`config.mk`:
```
export PLATFORM = ihp-sg13g2
export DESIGN_NAME = shift_unit
export DESIGN_NICKNAME = d
export VERILOG_FILES = /design/src/rtl/shift_unit.sv
export SDC_FILE = /design/constraint.sdc
export NUM_CORES = 1
export LEC_CHECK = 0
export ABC_AREA = 1
export BUFFER_PORTS_ARGS = -buffer_cell sg13g2_buf_4
export CAP_MARGIN = 5
export CORE_ASPECT_RATIO = 0.9
export CORE_MARGIN = 17
export CORE_UTILIZATION = 35
export CTS_BUF_LIST = sg13g2_buf_8
export DETAILED_ROUTE_END_ITERATION = 10
export SKIP_LAST_GASP = 1
export SLEW_MARGIN = 10
export SYNTH_ARGS = -nofsm -noshare
export SYNTH_HDL_FRONTEND = slang
export SYNTH_SLANG_ARGS = --single-unit
```
`constraint.sdc`:
```
create_clock -name clk -period 0.8 [get_ports clk]
set_input_delay 0.08 -clock clk [delete_from_list [all_inputs] [get_ports clk]]
set_output_delay 0.08 -clock clk [all_outputs]
set_load 0.005 [all_outputs]
```
`src/rtl/shift_unit.sv`:
```
// rtl/shift_unit.sv - multi-cycle one-bit-per-clock shifter (SLL/SRL/SRA/ROR)
//
// Ports:
//   clk      in   system clock, rising edge
//   Reset    in   asynchronous active-low reset
//   Start    in   operation request, sampled only in IDLE
//   ShiftOp  in   [1:0] 0=SLL 1=SRL 2=SRA 3=ROR
//   DataIn   in   [WIDTH-1:0] operand, captured on accepted Start
//   Shamt    in   [SHAMT_W-1:0] shift amount, captured on accepted Start
//   DataOut  out  [WIDTH-1:0] shift register, final result while Done=1
//   Busy     out  high in every state except IDLE
//   Done     out  one-cycle result-valid pulse
//   StateAux out  [1:0] current state (IDLE=0 SHIFT=1 DONE=2)

module shift_unit #(
    parameter int WIDTH   = 32,
    parameter int SHAMT_W = 5
) (
    input  logic               clk,
    input  logic               Reset,
    input  logic               Start,
    input  logic [1:0]         ShiftOp,
    input  logic [WIDTH-1:0]   DataIn,
    input  logic [SHAMT_W-1:0] Shamt,
    output logic [WIDTH-1:0]   DataOut,
    output logic               Busy,
    output logic               Done,
    output logic [1:0]         StateAux
);

    typedef enum logic [1:0] {
        IDLE  = 2'd0,
        SHIFT = 2'd1,
        DONE  = 2'd2
    } state_t;

    state_t             state;
    state_t             nextState;
    logic [WIDTH-1:0]   shReg;
    logic [WIDTH-1:0]   shNext;
    logic [WIDTH-1:0]   shStep;
    logic [SHAMT_W-1:0] count;
    logic [SHAMT_W-1:0] countNext;
    logic [1:0]         opReg;
    logic [1:0]         opNext;

    // One-position step of the latched operation; the operation is taken
    // from opReg so ShiftOp changes mid-operation have no effect.
    always_comb begin
        shStep = shReg;
        case (opReg)
            2'd0:    shStep = {shReg[WIDTH-2:0], 1'b0};
            2'd1:    shStep = {1'b0, shReg[WIDTH-1:1]};
            2'd2:    shStep = {shReg[WIDTH-1], shReg[WIDTH-1:1]};
            default: shStep = {shReg[0], shReg[WIDTH-1:1]};
        endcase
    end

    always_comb begin
        nextState = state;
        shNext    = shReg;
        countNext = count;
        opNext    = opReg;
        case (state)
            IDLE: begin
                if (Start) begin
                    shNext    = DataIn;
                    countNext = Shamt;
                    opNext    = ShiftOp;
                    nextState = (Shamt != '0) ? SHIFT : DONE;
                end
            end
            SHIFT: begin
                shNext    = shStep;
                countNext = count - SHAMT_W'(1);
                // Count==1 means this edge performs the last step.
                if (count == SHAMT_W'(1)) begin
                    nextState = DONE;
                end
            end
            DONE: begin
                nextState = IDLE;
            end
            default: begin
                nextState = IDLE;
            end
        endcase
    end

    always_ff @(posedge clk or negedge Reset) begin
        if (!Reset) begin
            state <= IDLE;
            shReg <= '0;
            count <= '0;
            opReg <= 2'd0;
        end else begin
            state <= nextState;
            shReg <= shNext;
            count <= countNext;
            opReg <= opNext;
        end
    end

    // Pure decodes of registered state, so no input reaches these outputs.
    assign DataOut  = shReg;
    assign Busy     = (state != IDLE);
    assign Done     = (state == DONE);
    assign StateAux = state;

endmodule

```
==> results of run 1 <==
-- critical path, delay by kind of cell, from the launching register on --
kind | cells | cell delay (ns)
AND/OR/NAND/NOR | 1 | 0.12
flip-flops | 1 | 0.19
buffers and inverters | 3 | 0.24
AO/OA/AOI/OAI | 2 | 0.21
-- through the flow --
stage / hold slack, ns / cell area [µm²] / worst slack, ns
after global placement: 0.246 / 5780 / -0.0447
final: 0.0723 / 6620 / -0.0779
after global routing: 0.0827 / 6620 / -0.129
after floorplan: 0.177 / 4260 / 0.00916
after CTS: 0.0611 / 6340 / -0.0480
after detailed placement: 0.250 / 5780 / -0.0667
-- registers in the layout, summed over array words and instances, names as in the netlist --
signal and count:
DataOut 32, count 5, StateAux 2, opReg 2
-- logic make-up (layout without fill, tap and decap cells) --
| logic type | after synthesis | count (layout) | share of synthesized area, % |
|---|---|---|---|
| muxes | 1 | 1 | 0.426 |
| DFF | 41 | 41 | 47.1 |
| and+or+nand+nor | 74 | 74 | 13.4 |
| buffers and inverters | 57 | 200 | 9.83 |
| xor gates and xnor gates | 1 | 1 | 0.341 |
| AOI/OAI and AO/OA | 135 | 135 | 28.9 |
-- final timing paths --
path | end | slack [ns]
worst min register to register | count[3] | 0.29
max in group asynchronous | DataOut[25] | 0.37
worst max-delay path | DataOut[25] | -0.08
worst min-delay path | opReg[0] | 0.07
min in group asynchronous | DataOut[31] | 0.12
worst max register to register | DataOut[25] | -0.08
-- synth_stat cells --
library cell / instances / area, µm²
a21oi_1: 97 / 880
dfrbpq_1: 41 / 2010
nor2_1: 39 / 283
o21ai_1: 36 / 327
inv_1: 32 / 174
nand2_1: 20 / 145
buf_2: 9 / 81.6
nand3_1: 8 / 72.6
buf_4: 6 / 87.1
buf_1: 5 / 36.3
inv_2: 4 / 29.0
nor3_1: 3 / 27.2
nand2b_1: 2 / 18.1
a21oi_2: 1 / 14.5
a22oi_1: 1 / 10.8
and3_1: 1 / 12.7
inv_4: 1 / 10.9
mux2_1: 1 / 18.1
nor2_2: 1 / 10.9
xnor2_1: 1 / 14.5
-- repair_timing --
item,CTS,global route
setup endpoints to repair,41,43
pin swaps,3,11
gates resized for setup,44,34
setup buffers,8,5
-- layout by cell type, fill, tap and decap left out, types with 3 or more instances in the layout --
master / instances
nand2_2: 4
dfrbpq_2: 3
buf_2: 6
buf_8: 31
nand3_1: 8
nand2_1: 16
buf_4: 88
o21ai_1: 36
inv_4: 4
dfrbpq_1: 38
nor2_1: 38
a21oi_2: 24
nor3_1: 3
a21oi_1: 74
inv_1: 39
buf_1: 29
-- final cells by class --
cell class	count	share of cell area (%)
repair buffers	147	32.5
clock inverters	7	0.576
clock buffers	9	3.21
multi-input cells	211	29.9
inverters	37	3.40
flip-flops and latches	41	30.4
-- report_power, final --
| group | internal (W) | switching (W) |
|---|---|---|
| Clock | 0.000852 | 0.000574 |
| Sequential | 0.00429 | 0.000672 |
| Combinational | 0.00358 | 0.00298 |
-- metal layers --
| metal | vias to the layer above | GRT usage (%) | routed length [µm] |
|---|---|---|---|
| Metal1 | 1352 | - | - |
| Metal2 | 1118 | 16.5 | 5660 |
| Metal3 | 25 | 12.1 | 5030 |
| Metal4 | 0 | 0 | 68 |
| Metal5 | - | 0 | 0 |
==> run metrics, run 1 <==
PwrDens 1960 mW/mm²; CP Class reg2reg; worst skew pair latency 0.18 ns; f_max 1140 MHz; RSZ-0062 raised after global routing true; CP max FO 8; n_diodes 0; max-fanout violation count 0; Final Util 56.1%; die area 0.0208 mm²; routed vias/inst 5.52; actual slew at the worst max-slew pin 0.248 ns; CTS Sinks 41; Startpoint Class flip-flop; n_taps 0; Inst Count DP 424; multi-input logic area 0.00198 mm²; status finished with violations; Slew HR 90.1%; # IOs 78; CP startpoint opReg[1]; CP max stage cell dfrbpq_2; leakage 383 nW; critical path, cell by cell nor2_2 > inv_4 > buf_16 > buf_8 > o21ai_1 > a21oi_1; FILL cells 662; min-delay src ShiftOp[0]; synthesized area 0.00426 mm²; Port Buffers 77; maximum vdd drop 0.0181 V; Die H 139 µm; total power 0.0130 W; Worst Path Required 0.85 ns; Hold Buf Count CTS 0; cells after synthesis 309; TritonRoute pass-1 iters 4; Final Max Slew Viols 0; final setup fails 38; fraction of layout cells with a size suffix above 1 36.5%; Core Rows 27; largest net degree at the start of global routing 9; final worst slack -0.0779 ns; Sequential cell area 0.00201 mm²; Antenna Nets Post-Route 0; initial antenna violation count 0; sequential share of the synthesized area 47.1%; final hold vios 0; dpl hpwl 8.27 mm; Layout area overhead 55.3%; max incr delay on CP 0.19 ns; CTS tree done; core footprint 0.0118 mm²; syn avg cell area 13.8 µm²; CTS Buffer Depth 2; hold depth 3; DR DRC count 0; GRT Util Overall 7.06%; Final Skew 0.00396 ns; Synth Register Bits 41; Synth Warn # 1; Critical R2R Launch opReg[1]; failing checks setup timing; Nets 489; Num CTS Buffers 9; DR vias 2,495; Register-to-Register Path Depth 6; Die Wd 150 µm; routed len/inst 23.8 µm; DR iter-0 viols 131; first-pass GRT wire length 16.7 mm; final WL 10.8 mm; part of the cycle the worst path needs 110%; Clk pin slew, worst setup/hold paths 0.03 ns; GRT Residual Overflow 0; final std cells w/o fill 452; vias in the first global route 2,628; Final Wtd Congestion 0.530; CTS root buf buf_8; Hold WC Path Type in2reg; max_cap viols 0; post-layout min period 0.878 ns; H-tree depth 3; crit end category flip-flop; setup TNS -1.48 ns; Syn Nets 351; library cells used by synthesis 20; Starting Density 36.1%; Worst EP arrival 0.93 ns
No activity file was read; power rests on OpenSTA's default activity.
==> run 2, diff against run 1 <==
- CORE_ASPECT_RATIO: 0.9 -> default
==> run 2 against run 1 <==
  * The run still ends with setup timing unresolved
  * Via count rose by 3.4%
  * Sequential share of layout area fell by 0.54 points
  * Die area barely moved
  * Register-to-register slack improved by 0.02 ns
  * Global-route usage barely moved
  * Sequential power barely moved
  * Largest power group unchanged
  * Flip-flop and latch count did not move
  * Largest cell class unchanged
  * First-iteration DRC count rose by 110%
  * Critical endpoint is now DataOut[15]
==> run metrics, run 2 (synthesis gave the netlist of run 1 again) <==
CP max stage cell dfrbpq_2; worst skew pair latency 0.17 ns (about the same); final setup fails 39 (+2.6%); hold_ws 0.0976 ns (+0.0252 ns); DR DRC count 0 (unchanged); min-delay src ShiftOp[0]; max_cap viols 0 (unchanged); final worst slack -0.0551 ns (+0.0228 ns); CTS Sinks 41 (unchanged); CTS tree done; GRT Util Overall 7.06% (about the same); Register-to-Register Path Depth 7 (+1); die area 0.0208 mm² (about the same); max-fanout violation count 0 (unchanged); Final Skew 0.00358 ns (-0.000388 ns); Die Wd 144 µm (-4.0%); Final Max Slew Viols 0 (unchanged); reg2reg end DataOut[15]; Final Wtd Congestion 0.503 (-5.2%); FILL cells 647 (-2.3%); Nets 485 (-0.82%); H-tree depth 3 (unchanged); CP max FO 7 (-1); Worst Path Required 0.85 ns (about the same); setup TNS -1.27 ns (+0.218 ns); vias in the first global route 2,544 (-3.2%); core footprint 0.0116 mm² (-1.5%); Worst Hold End opReg[0]; Worst EP arrival 0.90 ns (-0.03 ns); Layout area overhead 58.1%; most frequent cells in the layout buf_4 (79), a21oi_1 (63), inv_1 (39), dfrbpq_1 (38); post-layout min period 0.855 ns (-0.0228 ns); failing checks setup timing; final std cells w/o fill 448 (-0.88%); DR vias 2,580 (+3.4%); max reg flops 32 (unchanged); n_diodes 0 (unchanged); CP Class reg2reg; crit end category flip-flop; largest net degree at the start of global routing 9 (unchanged); Inst Count DP 420 (-0.94%); final hold vios 0 (unchanged); Die H 144 µm (+4.1%); final WL 11.1 mm (+3.0%); routed len/inst 24.7 µm (+3.9%); Antenna Nets Post-Route 0 (unchanged); most common cell after layout, fill and taps aside buf_4; status finished with violations; actual slew at the worst max-slew pin 0.138 ns (-0.110 ns); r2r setup slk -0.06 ns (+0.02 ns); maximum vdd drop 0.0291 V (+60%); Hold Buf Count CTS 0 (unchanged); dpl hpwl 8.33 mm (+0.68%); Slew HR 94.5% (+4.4 points); Hold WC Path Type in2reg; first-pass GRT wire length 16.8 mm (+0.48%); max incr delay on CP 0.19 ns (about the same); Startpoint Class flip-flop; GRT Residual Overflow 0 (unchanged); initial antenna violation count 0 (unchanged); n_taps 0 (unchanged); Most Frequent Cell on Critical Path buf_8; part of the cycle the worst path needs 107% (-2.9 points); Critical R2R Launch StateAux[1]; critical path, cell by cell inv_2 > nand2_2 > buf_8 > buf_8 > a21oi_1 > o21ai_1 > a21oi_2; DR iter-0 viols 276 (+110%); total power 0.0133 W (+2.6%); f_max 1170 MHz (+2.7%); hold depth 3 (unchanged); Clk pin slew, worst setup/hold paths 0.03 ns (about the same); CTS Buffer Depth 2 (unchanged); Num CTS Buffers 9 (unchanged); Starting Density 36.6% (+0.53 points); # IOs 78 (unchanged); fraction of layout cells with a size suffix above 1 40.2% (+3.7 points); Core Rows 28 (+3.7%); RSZ-0062 raised after global routing true; PwrDens 1970 mW/mm² (+0.77%); leakage 367 nW (-4.3%); TritonRoute pass-1 iters 4 (unchanged); routed vias/inst 5.76 (+4.3%); CTS root buf buf_8; Port Buffers 77 (unchanged)
==> run 2: metrics by stage <==
step / cell area [µm²] / setup WS (ns) / utilization [%]
2_1_floorplan: 4260 / 0.00916 / -
3_3_place_gp: 5810 / -0.0494 / 49.9
3_5_place_dp: 5810 / -0.0727 / 49.9
4_1_cts: 6310 / -0.0430 / 54.2
5_1_grt: 6740 / -0.120 / 57.9
6_report: 6740 / -0.0551 / 57.9
==> run 2: layout make-up <==
class	instances	area [µm²]	share of cell area, %
Inverter	37	221	3.28
Multi-Input combinational cell	211	2040	30.3
Clock buffer	9	212	3.15
Sequential cell	41	2010	29.9
Clock inverter	7	38.1	0.565
Timing Repair Buffer	143	2210	32.8
==> run 2: how the worst max path moves through the flow <==
stage / from / end / slack [ns] / cells past startpoint
2_1_floorplan: opReg[1] / DataOut[0] / 0.009 / 6
3_3_place_gp: StateAux[1] / DataOut[19] / -0.05 / 7
4_1_cts: opReg[0] / DataOut[20] / -0.04 / 6
6_report: StateAux[1] / DataOut[15] / -0.06 / 7
5_1_grt: opReg[1] / DataOut[20] / -0.12 / 6
3_5_place_dp: StateAux[1] / DataOut[15] / -0.07 / 7
==> run 2: per-layer routing <==
layer	routed length [µm]	GRT usage (%)
Metal2	6150	18.5
Metal3	4640	10.7
Metal4	278	0
Metal5	0	0
==> run 2: report_power, final <==
group	switching [W]	internal [W]
sequential	0.000667	0.00429
clock	0.000597	0.000854
combinational	0.00313	0.00376
total	0.00439	0.00890
==> run 2: repair_timing <==
action                                  4_1_cts  5_1_grt
setup buffers                                 5        7
endpoints found under the setup margin       40       42
pin swaps                                     5       18
resized for setup                            35       52
==> run 2: critical path, delay by kind of cell, from the launching register on <==
| family | cells | cell delay [ns] |
|---|---|---|
| AO/OA/AOI/OAI | 3 | 0.23 |
| buffers and inverters | 3 | 0.23 |
| flip-flops | 1 | 0.19 |
| AND/OR/NAND/NOR | 1 | 0.09 |
